[src/rtl/bomb_fuse_controller.sv]
// bomb_fuse_controller
// One bomb slot: takes a place request, snaps the bomb to the tile grid,
// counts the fuse in video frames, runs a timed explosion, then frees the slot.
// Optional macro BOMB_BLINK_EN: blinks bomb_exist during the last quarter of the fuse.
//
// Handshake: placeBomb is a level request sampled on every clock. It is accepted
// only in IDLE, and acceptance is signalled by a one-cycle placeAck pulse in the
// same cycle that bomb_exist first reads 1. There is no back-pressure. A request
// held high across the return to IDLE is accepted again on the first IDLE cycle.
//
// Every output comes straight from a flop. Next values are computed in
// always_comb blocks and registered together, so no input reaches an output
// without passing through a register.
module bomb_fuse_controller #(
  parameter int unsigned FUSE_FRAMES    = 180,
  parameter int unsigned EXPLODE_FRAMES = 30,
  parameter int unsigned TILE_BITS      = 5,
  parameter int unsigned MAX_X          = 608,
  parameter int unsigned MAX_Y          = 448
) (
  input  logic        clk,
  input  logic        reset,
  input  logic        startOfFrame,
  input  logic        placeBomb,
  input  logic        chainHit,
  input  logic [10:0] playerX,
  input  logic [10:0] playerY,
  output logic        bomb_exist,
  output logic        bomb_exploded,
  output logic [10:0] bombTopLeftX,
  output logic [10:0] bombTopLeftY,
  output logic        placeAck,
  output logic        explodeStart,
  output logic [7:0]  fuseLeft,
  output logic [1:0]  dbg_state
);

  localparam logic [1:0] ST_IDLE      = 2'd0;
  localparam logic [1:0] ST_ARMED     = 2'd1;
  localparam logic [1:0] ST_EXPLODING = 2'd2;

  localparam logic [7:0]  FUSE_LOAD    = 8'(FUSE_FRAMES);
  localparam logic [7:0]  EXPLODE_LOAD = 8'(EXPLODE_FRAMES);
  localparam logic [11:0] HALF_TILE    = 12'(1 << (TILE_BITS - 1));
  localparam logic [11:0] LIMIT_X      = 12'(MAX_X);
  localparam logic [11:0] LIMIT_Y      = 12'(MAX_Y);

  logic [1:0]  state, state_n;
  logic [7:0]  count_n;
  logic [10:0] pos_x_n, pos_y_n;
  logic        ack_n, exs_n, exist_n;

  // Round to the nearest tile (add half a tile, drop the low bits), then clamp.
  // The sum is 12 bits wide so a player near X=2047 cannot wrap around to 0.
  function automatic logic [10:0] snap_to_tile(input logic [10:0] p,
                                               input logic [11:0] lim);
    logic [11:0] sum;
    logic [11:0] grid;
    sum  = {1'b0, p} + HALF_TILE;
    grid = (sum >> TILE_BITS) << TILE_BITS;
    if (grid > lim) grid = lim;
    return grid[10:0];
  endfunction

  // Next-state and next-output logic for the slot FSM.
  always_comb begin
    state_n = state;
    count_n = fuseLeft;
    pos_x_n = bombTopLeftX;
    pos_y_n = bombTopLeftY;
    ack_n   = 1'b0;
    exs_n   = 1'b0;
    case (state)
      ST_IDLE: begin
        if (placeBomb) begin
          pos_x_n = snap_to_tile(playerX, LIMIT_X);
          pos_y_n = snap_to_tile(playerY, LIMIT_Y);
          count_n = FUSE_LOAD;
          state_n = ST_ARMED;
          ack_n   = 1'b1;
        end
      end
      ST_ARMED: begin
        // Fuse expiry and chainHit share one branch, so they give one pulse.
        if ((startOfFrame && fuseLeft == 8'd1) || chainHit) begin
          state_n = ST_EXPLODING;
          count_n = EXPLODE_LOAD;
          exs_n   = 1'b1;
        end else if (startOfFrame) begin
          count_n = fuseLeft - 8'd1;
        end
      end
      ST_EXPLODING: begin
        if (startOfFrame) begin
          if (fuseLeft == 8'd1) begin
            state_n = ST_IDLE;
            count_n = 8'd0;
          end else begin
            count_n = fuseLeft - 8'd1;
          end
        end
      end
      default: begin
        state_n = ST_IDLE;
        count_n = 8'd0;
      end
    endcase
  end

`ifdef BOMB_BLINK_EN
  localparam logic [7:0] BLINK_LIMIT = 8'(FUSE_FRAMES / 4);

  logic       blink_tog, blink_tog_n;
  logic [2:0] blink_cnt, blink_cnt_n;

  // Blink phase: flips every 8 frames while armed and restarts on every placement.
  always_comb begin
    blink_tog_n = blink_tog;
    blink_cnt_n = blink_cnt;
    if (state != ST_ARMED) begin
      blink_tog_n = 1'b1;
      blink_cnt_n = 3'd0;
    end else if (state_n == ST_ARMED && startOfFrame) begin
      blink_cnt_n = blink_cnt + 3'd1;
      if (blink_cnt == 3'd7) blink_tog_n = ~blink_tog;
    end
  end

  // Visibility: gated by the blink phase only in the last quarter of the fuse.
  always_comb begin
    exist_n = 1'b0;
    if (state_n == ST_ARMED)
      exist_n = (count_n <= BLINK_LIMIT) ? blink_tog_n : 1'b1;
    else if (state_n == ST_EXPLODING)
      exist_n = 1'b1;
  end

  // Blink phase registers.
  always_ff @(posedge clk) begin
    if (reset) begin
      blink_tog <= 1'b1;
      blink_cnt <= 3'd0;
    end else begin
      blink_tog <= blink_tog_n;
      blink_cnt <= blink_cnt_n;
    end
  end
`else
  // Visibility: the bomb is shown whenever the slot is occupied.
  always_comb begin
    exist_n = (state_n != ST_IDLE);
  end
`endif

  // State and registered outputs.
  always_ff @(posedge clk) begin
    if (reset) begin
      state         <= ST_IDLE;
      fuseLeft      <= 8'd0;
      bombTopLeftX  <= 11'd0;
      bombTopLeftY  <= 11'd0;
      placeAck      <= 1'b0;
      explodeStart  <= 1'b0;
      bomb_exist    <= 1'b0;
      bomb_exploded <= 1'b0;
    end else begin
      state         <= state_n;
      fuseLeft      <= count_n;
      bombTopLeftX  <= pos_x_n;
      bombTopLeftY  <= pos_y_n;
      placeAck      <= ack_n;
      explodeStart  <= exs_n;
      bomb_exist    <= exist_n;
      bomb_exploded <= (state_n == ST_EXPLODING);
    end
  end

  assign dbg_state = state;

endmodule

[config.mk]
export PLATFORM = asap7
export DESIGN_NAME = bomb_fuse_controller
export DESIGN_NICKNAME = d
export VERILOG_FILES = /design/src/rtl/bomb_fuse_controller.sv
export SDC_FILE = /design/constraint.sdc
export NUM_CORES = 1
export LEC_CHECK = 0
export ABC_AREA = 1
export BUFFER_PORTS_ARGS = -buffer_cell BUFx2_ASAP7_75t_R
export CAP_MARGIN = 20
export CORE_MARGIN = 1.2
export CORE_UTILIZATION = 46
export CORNER = BC
export DETAILED_ROUTE_END_ITERATION = 7
export GPL_ROUTABILITY_DRIVEN = 0
export PLACE_DENSITY = 0.79
export SLEW_MARGIN = 20
export SYNTH_ARGS = -nofsm -noshare
export SYNTH_HDL_FRONTEND = slang
export SYNTH_SLANG_ARGS = --single-unit
[constraint.sdc]
# times in ps, capacitances in fF
create_clock -name clk -period 180 [get_ports clk]
set_input_delay 36 -clock clk [delete_from_list [all_inputs] [get_ports clk]]
set_output_delay 36 -clock clk [all_outputs]
set_load 5 [all_outputs]
==> out/metrics.cfg, run 1 <==
[status]
outcome=completed

[floorplanning]
chipHeight_um=9.46
core_um2=47.0
rows=25
die-area_um2=89.5
die_w_um=9.46
start_util=0.487
ios=63

[synthesis]
ys_seq_elements=22
synth_area_leaders=DFFHQNx1 (28%), NOR2x1 (11%), OAI21x1 (7.1%), INVx1 (6.7%), NAND2x1 (6.1%)
syn_avg_cell_area_um2=0.112
yosysWarnings=1
syn_inst=205
yosys_most_used_dff=DFFHQNx1
yosysTopAreaCell=DFFHQNx1
synth_fa_ha_area_frac=0
post-synth-top-count-cell=INVx1
ys_top_cells_by_count=INVx1 (35), NOR2x1 (28), DFFHQNx1 (22)
seq_area_frac_synth=0.280
yosys.area_share.simple=0.303
synth_top_area_share=0.280
synthArstFlopShare=0
synth_compound_area_frac=0.225
synth_comb_area_leader=simple AND/OR/NAND/NOR gates
synth_xor_xnor_area_share=0.0560
syn_area_um2=22.9
netlist-cell-type-count=24

[global_routing]
grt_pass1_wl_um=685
grt_usage=0.0599
globalRouteOverflowTotal=0
grt_start_max_net_pins=13
grt_pass1_vias=1657

[route]
wl_per_cell_um=1.32
dr.pass1.iters=3
drc=0
ant_nets=0
drt_wl_total_um=415
vias=1662
m4_length_um=36
drt-initial-drc-count=24
wl_m2_um=158
wl_m3_um=187
routed_via_density=5.28

[final_layout]
diodes=0
synthToLayoutAreaGrowth_pct=26.6
final_nets=293
fillerInstances=292
drive_gt1_frac=0.404

[sta]
post-route-min-period_ps=179
clock_skew_ps=3.25
rsz0062_at_grt=true
max_freq_ghz=5.57
period_share=0.997
worstMarginPinSlew_ps=49.4
finalSetupTns_ps=0
holdWs_ps=15.3
slew_viol_final=0
slew_headroom=0.846
setup_violations=0
hold_viol=0

[power]
worst_ir_drop_vdd_mv=4.64
pwr_density_cell_mw_per_mm2=21500
power_leakage_uw=0.0173

[placement]
port-buffer-count=41
dp_hpwl_um=364

[worst_setup_path]
end_kind=register
path_max_fanout=6
path_class=reg2reg
critPathRequiredTime_ps=210
rr_worst_depth=9
crit_arrival_ps=209
r2r_setup_slack_ps=0.6
cp-start-kind=register

[min_path]
whs_path_depth=2
hold_class=in2reg

[run]
drv_cap=0

[clocking]
worstSkewPairLatency_ps=36
cts_buffer_depth=2
hold_buffers=0
cts-buffers-inserted=3
cts_tree=built
root_buffer=BUFx2
path_clk_slew_ps=28
cts_max_level=1
cts_num_sinks=22

-- metal layers --
metal	vias to the layer above	global-route usage	share of wire
M7	-	0	0
M6	0	0	0
M5	0	0.0340	0.077
M4	34	0.0202	0.087
M3	82	0.115	0.45
M2	814	0.124	0.38
M1	732	-	-
-- cell type report --
class / count / area [µm²] / area share
Clock buffer: 4 / 0.335 / 0.0116
Multi-Input combinational cell: 126 / 13.6 / 0.467
Tie cell: 13 / 0.569 / 0.0196
Tap cell: 50 / 1.46 / 0.0503
Sequential cell: 22 / 6.44 / 0.222
Inverter: 39 / 1.85 / 0.0638
Timing Repair Buffer: 61 / 4.80 / 0.165
-- cells by family (layout without fill, tap and decap cells) --
kind of cell / after synthesis / after routing
simple gates: 73 / 73
buf+inv: 56 / 104
compound gates: 45 / 45
flops: 22 / 22
xor+xnor: 8 / 8
other cells: 1 / 13
-- cell usage in the layout (no fill, tap or decap), types with 9 or more instances in the layout --
master	n
AND3x1	10
OAI21x1	14
AO21x1	9
NOR2x1	26
TIELOx1	13
BUFx3	19
AOI21x1	10
DFFHQNx1	20
BUFx2	44
INVx1	34
NAND2x1	15
-- path summary, 6_finish.rpt --
path	start	to
worst max-delay path	fuseLeft[1]	fuseLeft[2]
worst max register to register	fuseLeft[1]	fuseLeft[2]
worst min register to register	bombTopLeftX[9]	bombTopLeftX[9]
worst min-delay path	placeBomb	placeAck
-- state kept, by name (all words and copies together), names as in the netlist --
register / flops
dbg_state: 1
bombTopLeftY: 4
bomb_exploded: 1
bomb_exist: 1
explodeStart: 1
placeAck: 1
bombTopLeftX: 5
fuseLeft: 8
-- per-stage QoR --
stage	setup WS [ps]	cells	area [µm²]	utilization	total power, µW
3_3_place_gp	-3.88	309	28.3	0.602	525
4_1_cts	-0.531	314	28.8	0.611	619
5_1_grt	-8.89	315	29.0	0.617	645
2_1_floorplan	-9.37	217	23.5	-	461
6_report	0.588	315	29.0	0.617	622
3_5_place_dp	-4.96	309	28.3	0.602	527
-- report_power, final --
part           switching [µW]  internal (µW)  leakage, µW
logic                     175            125       0.0135
registers                17.3            211      0.00361
clock network            57.6           36.1     0.000217
-- critical path: stages (launching register included) --
cell,delay (ps)
DFFHQNx2,56
INVx5,9
NOR2x2,9
NAND2x2,10
NOR2x2,9
AOI21x1,12
AOI21x1,11
OAI21x1,29
NOR2x1,19
NOR2x2,8
-- timing repair --
item,CTS,global route
setup endpoints to repair,7,10
resized for setup,0,3
setup buffers,1,1
pin swaps,4,7
Note: power is estimated with default switching activity, not from simulation.
==> run 2: changes to the inputs <==
--- a/config.mk
+++ b/config.mk
@@ -14,6 +14,7 @@
 export DETAILED_ROUTE_END_ITERATION = 7
 export GPL_ROUTABILITY_DRIVEN = 0
 export PLACE_DENSITY = 0.79
+export REMOVE_ABC_BUFFERS = 1
 export SLEW_MARGIN = 20
 export SYNTH_ARGS = -nofsm -noshare
 export SYNTH_HDL_FRONTEND = slang
==> out/metrics.cfg, run 2 (synthesis gave the netlist of run 1 again) <==
[power]
seq_power_share=0.368
power_leakage_uw=0.0178
combPwrFrac=0.505
p_int_uw=367
pwr_density_cell_mw_per_mm2=21000
p_clk_frac=0.127
swShare=0.405
worst_ir_drop_vdd_mv=4.51
power_switching_uw=250

[clocking]
root_buffer=BUFx2
cts_buffer_depth=2
cts-buffers-inserted=3
path_clk_slew_ps=28
worstSkewPairLatency_ps=35
cts_tree=built
cts_num_sinks=22
cts_max_level=1
hold_buffers=0

[route]
drt_wl_total_um=408
ant_nets=0
dr.pass1.iters=2
vias=1696
drt-initial-drc-count=15
drc=0
routed_via_density=5.33
wl_per_cell_um=1.28

[worst_setup_path]
crit_start=fuseLeft[1]
path_class=reg2reg
critPathRequiredTime_ps=208
cp_slowest_stage_delay_ps=53
crit_arrival_ps=207
path_cells=INVx5 -> NOR2x2 -> NAND2x1 -> NOR2x2 -> AOI21x1 -> AOI21x1 -> OAI21x1 -> NOR2x1 -> NOR2x2
end_kind=register
worstReg2RegStart=fuseLeft[1]
path_max_fanout=6
crit_slowest_cell=DFFHQNx2
r2r_setup_slack_ps=1
cp-start-kind=register
crit_top_cell=NOR2x2

[min_path]
hold_class=in2reg
min_from=reset

[placement]
port-buffer-count=41
pre_cts_ws_ps=-9.03
dp_hpwl_um=358
dp.cells=312

[run]
drv_cap=0

[final_layout]
final_cell_mix=BUFx2 (44), INVx1 (34), NOR2x1 (25)
regMostFlops=fuseLeft
drive_gt1_frac=0.414
reg_top3=fuseLeft x8, bombTopLeftX x5, bombTopLeftY x4
utilization=0.626
stdcell_count=318
final_nets=297
diodes=0
final_common_cell=BUFx2
synthToLayoutAreaGrowth_pct=28.4
largest_reg_flops=8

[sta]
hold_viol=0
slew_viol_final=0
holdWs_ps=16.4
setup_violations=0
post-route-min-period_ps=179
period_share=0.994
rsz0062_at_grt=true
fin_ws_ps=1.08
worstMarginPinSlew_ps=48.3
slew_headroom=0.849
max_freq_ghz=5.59
clock_skew_ps=3.26

[global_routing]
grt_usage=0.0599
grt_pass1_wl_um=698
globalRouteOverflowTotal=0
grt_pass1_vias=1768
grt_start_max_net_pins=12

[floorplanning]
die_w_um=9.46
core_um2=47.0
die-area_um2=89.5
start_util=0.487
chipHeight_um=9.46
ios=63
rows=25

[status]
outcome=completed

## run 2: timing repair
action / in CTS / in global routing
gates resized for setup: 3 / 4
setup buffers: 2 / 1
setup endpoints to repair: 5 / 10
pin swaps: 8 / 17
## run 2: path summary, 6_finish.rpt
path                           to  depth (start not counted)
hold reg to reg   bombTopLeftX[6]                          1
setup reg to reg      fuseLeft[4]                          9
hold / removal         bomb_exist                          2
setup / recovery      fuseLeft[4]                          9
## run 2: final cells by class
class	count	area [µm²]
Tap cell	50	1.46
Tie cell	13	0.569
Clock buffer	3	0.219
Inverter	39	1.85
Fill cell	269	17.6
Timing Repair Buffer	65	5.26
Multi-Input combinational cell	126	13.6
Sequential cell	22	6.44
## run 2: through the flow
| stage | power [µW] | TNS (ps) | cell area, µm² |
|---|---|---|---|
| after global placement | 531 | -19.1 | 28.6 |
| after floorplan | 449 | -99.1 | 22.2 |
| final | 617 | 0 | 29.4 |
| after global routing | 640 | -51.3 | 29.4 |
| after detailed placement | 532 | -31.1 | 28.6 |
| after CTS | 615 | -1.54 | 29.1 |
## run 2: per-layer routing
metal  up-vias  track usage  wire length, µm
M7           -            0                0
M5           0       0.0239               22
M3          81        0.120              190
M2         848        0.122              160
M4          28       0.0248               34
M1         739            -                -
M6           0            0                0
## run 2: power by group through the flow
stage	clock network (µW)	logic (µW)	registers, µW
2_1_floorplan	0	215	235
3_3_place_gp	0	297	234
3_5_place_dp	0	298	234
4_1_cts	79.9	307	227
5_1_grt	83.8	327	229
6_report	78.4	312	227
## run 2: worst max-delay path: cells and delay by family, from the launching register on
family	cells	cell delay, ps
buffers and inverters	1	9
AND/OR/NAND/NOR	5	59
AO/OA/AOI/OAI	3	49
flip-flops	1	53
==> run 3: changes to the inputs <==
--- a/config.mk
+++ b/config.mk
@@ -5,15 +5,14 @@
 export SDC_FILE = /design/constraint.sdc
 export NUM_CORES = 1
 export LEC_CHECK = 0
-export ABC_AREA = 1
 export BUFFER_PORTS_ARGS = -buffer_cell BUFx2_ASAP7_75t_R
 export CAP_MARGIN = 20
 export CORE_MARGIN = 1.2
-export CORE_UTILIZATION = 46
+export CORE_UTILIZATION = 28
 export CORNER = BC
 export DETAILED_ROUTE_END_ITERATION = 7
 export GPL_ROUTABILITY_DRIVEN = 0
-export PLACE_DENSITY = 0.79
+export PLACE_DENSITY_LB_ADDON = 0.3
 export REMOVE_ABC_BUFFERS = 1
 export SLEW_MARGIN = 20
 export SYNTH_ARGS = -nofsm -noshare
==> out/metrics.cfg, run 3 <==
[synthesis]
netlist-cell-type-count=36
ys_seq_elements=22
post-synth-top-count-cell=INVx1
yosysWarnings=1
syn_inst=173
syn_avg_cell_area_um2=0.121
synthArstFlopShare=0
yosys_most_used_dff=DFFHQNx1
syn_area_um2=20.9
ys_top_cells_by_count=INVx1 (28), DFFHQNx1 (22), OA21x2 (16)
seq_area_frac_synth=0.307
yosysTopAreaCell=DFFHQNx1
synth_top_area_share=0.307
synth_area_leaders=DFFHQNx1 (31%), OA21x2 (7.8%), INVx1 (5.9%), BUFx2 (5.2%), AO21x1 (4.6%)

[sta]
max_freq_ghz=5.76
clock_skew_ps=2.67
worstMarginPinSlew_ps=62.6
slew_viol_final=0
slew_headroom=0.804
period_share=0.964
post-route-min-period_ps=174
rsz0062_at_grt=false
hold_viol=0
setup_violations=0
holdWs_ps=22.1

[power]
power_switching_uw=197
p_int_uw=336
power_leakage_uw=0.0160
p_clk_frac=0.166
seq_power_share=0.404
combPwrFrac=0.429
worst_ir_drop_vdd_mv=3.27
pwr_density_cell_mw_per_mm2=20200
swShare=0.369

[final_layout]
register_area_um2=6.42
design_area_um2=26.3
multiInputGateArea_um2=11.1
reg_top3=fuseLeft x8, bombTopLeftX x5, bombTopLeftY x4
final_common_cell=BUFx2
regMostFlops=fuseLeft
final_cell_mix=BUFx2 (44), INVx1 (28), DFFHQNx1 (22)
final_nets=256
fillerInstances=373
drive_gt1_frac=0.491
diodes=0
synthToLayoutAreaGrowth_pct=26.3
largest_reg_flops=8

[floorplanning]
die-area_um2=122
core_um2=71.9
rows=31
chipHeight_um=11.0
die_w_um=11.0
ios=63
start_util=0.290

[run]
drv_cap=0

[route]
drt-initial-drc-count=11
wl_per_cell_um=1.48
vias=1561
drt_wl_total_um=429
m4_length_um=38
wl_m3_um=184
wl_m2_um=174
drc=0
dr.pass1.iters=4
ant_nets=0
routed_via_density=5.38

[placement]
post_dp_cell_area_um2=26.0
dp_hpwl_um=352
port-buffer-count=41

[worst_setup_path]
path_class=reg2reg
cp-start-kind=register
crit_arrival_ps=205
r2r_setup_slack_ps=6
reg2reg_to=fuseLeft[1]
critPathRequiredTime_ps=212
end_kind=register
path_max_fanout=4
crit_start=fuseLeft[3]
worstReg2RegStart=fuseLeft[3]
crit_path_end=fuseLeft[1]
rr_worst_depth=5

[global_routing]
grt_start_max_net_pins=14
grt_pass1_vias=1545
grt_pass1_wl_um=678
globalRouteOverflowTotal=0
grt_usage=0.0429

[clocking]
cts-buffers-inserted=3
path_clk_slew_ps=30
root_buffer=BUFx2
worstSkewPairLatency_ps=36
cts_num_sinks=22
post-cts-setup-buffers=0
cts_max_level=1
cts_tree=built
cts_buffer_depth=2

[min_path]
hold_class=in2reg

[status]
outcome=completed

## run 3: changes by cell type in the layout (fill, tap and decap cells not counted), sizes merged, moves of 7 or more
cell   previous run  this run
NAND2            21         4
OA211             1         8
OA21              7        16
NOR2             32         7
OAI21            14         4
INV              39        32
## run 3: routing by layer
metal,vias up,part of all wire,track usage
M6,0,0,0
M5,0,0.077,0.0247
M1,669,-,-
M2,788,0.41,0.0909
M7,-,0,0
M4,30,0.089,0.0180
M3,74,0.43,0.0780
## run 3: worst min-delay path by stage
stage / start / end / slack, ps / depth (start not counted)
floorplan: reset / bomb_exist / 31 / 1
global placement: bombTopLeftY[5] / bombTopLeftY[5] / 46 / 2
detailed placement: bombTopLeftY[5] / bombTopLeftY[5] / 46 / 2
CTS: chainHit / explodeStart / 21 / 3
global route: chainHit / explodeStart / 22 / 3
finish: chainHit / explodeStart / 22 / 3
## run 3: cell families after synthesis
family | share of synthesized area
AO/OA/AOI/OAI | 0.293
flip-flops | 0.307
other | 0.00210
AND/OR/NAND/NOR | 0.183
XOR/XNOR | 0.0538
buffers and inverters | 0.161
## run 3: final cells by class
cell class,count,share of cell area
Clock inverter,1,0.00277
Inverter,31,0.0559
Multi-Input combinational cell,98,0.421
Timing Repair Buffer,60,0.179
Sequential cell,22,0.243
Tap cell,62,0.0686
Clock buffer,3,0.00830
Tie cell,13,0.0216
## run 3: power by group through the flow
stage	Sequential, µW	Clock [µW]	Combinational [µW]
finish	215	88.7	229
global placement	223	0	228
floorplan	228	0	154
global route	217	96.2	239
CTS	216	93.2	229
detailed placement	222	0	229
## run 3: worst max-delay path: stages (launching register included)
cell      delay, ps
DFFHQNx1         43
AND4x2           32
AND5x2           33
OA211x2          26
OA21x2           18
OA21x2           15
## run 3: stage by stage
step / total power (µW) / instances / util / TNS (ps) / worst slack [ps]
2_1_floorplan: 382 / 164 / - / -138 / -18.7
3_3_place_gp: 451 / 286 / 0.362 / 0 / 1.37
3_5_place_dp: 451 / 286 / 0.362 / 0 / 1.42
4_1_cts: 538 / 290 / 0.366 / 0 / 2.07
5_1_grt: 552 / 290 / 0.367 / 0 / 0.704
6_report: 533 / 290 / 0.367 / 0 / 6.41
## run 3: what timing repair did
| action | 4_1_cts | 5_1_grt |
|---|---|---|
| hold buffers | 0 | 0 |
| resized for setup | 0 | 2 |
| endpoints found under the setup margin | 0 | 3 |
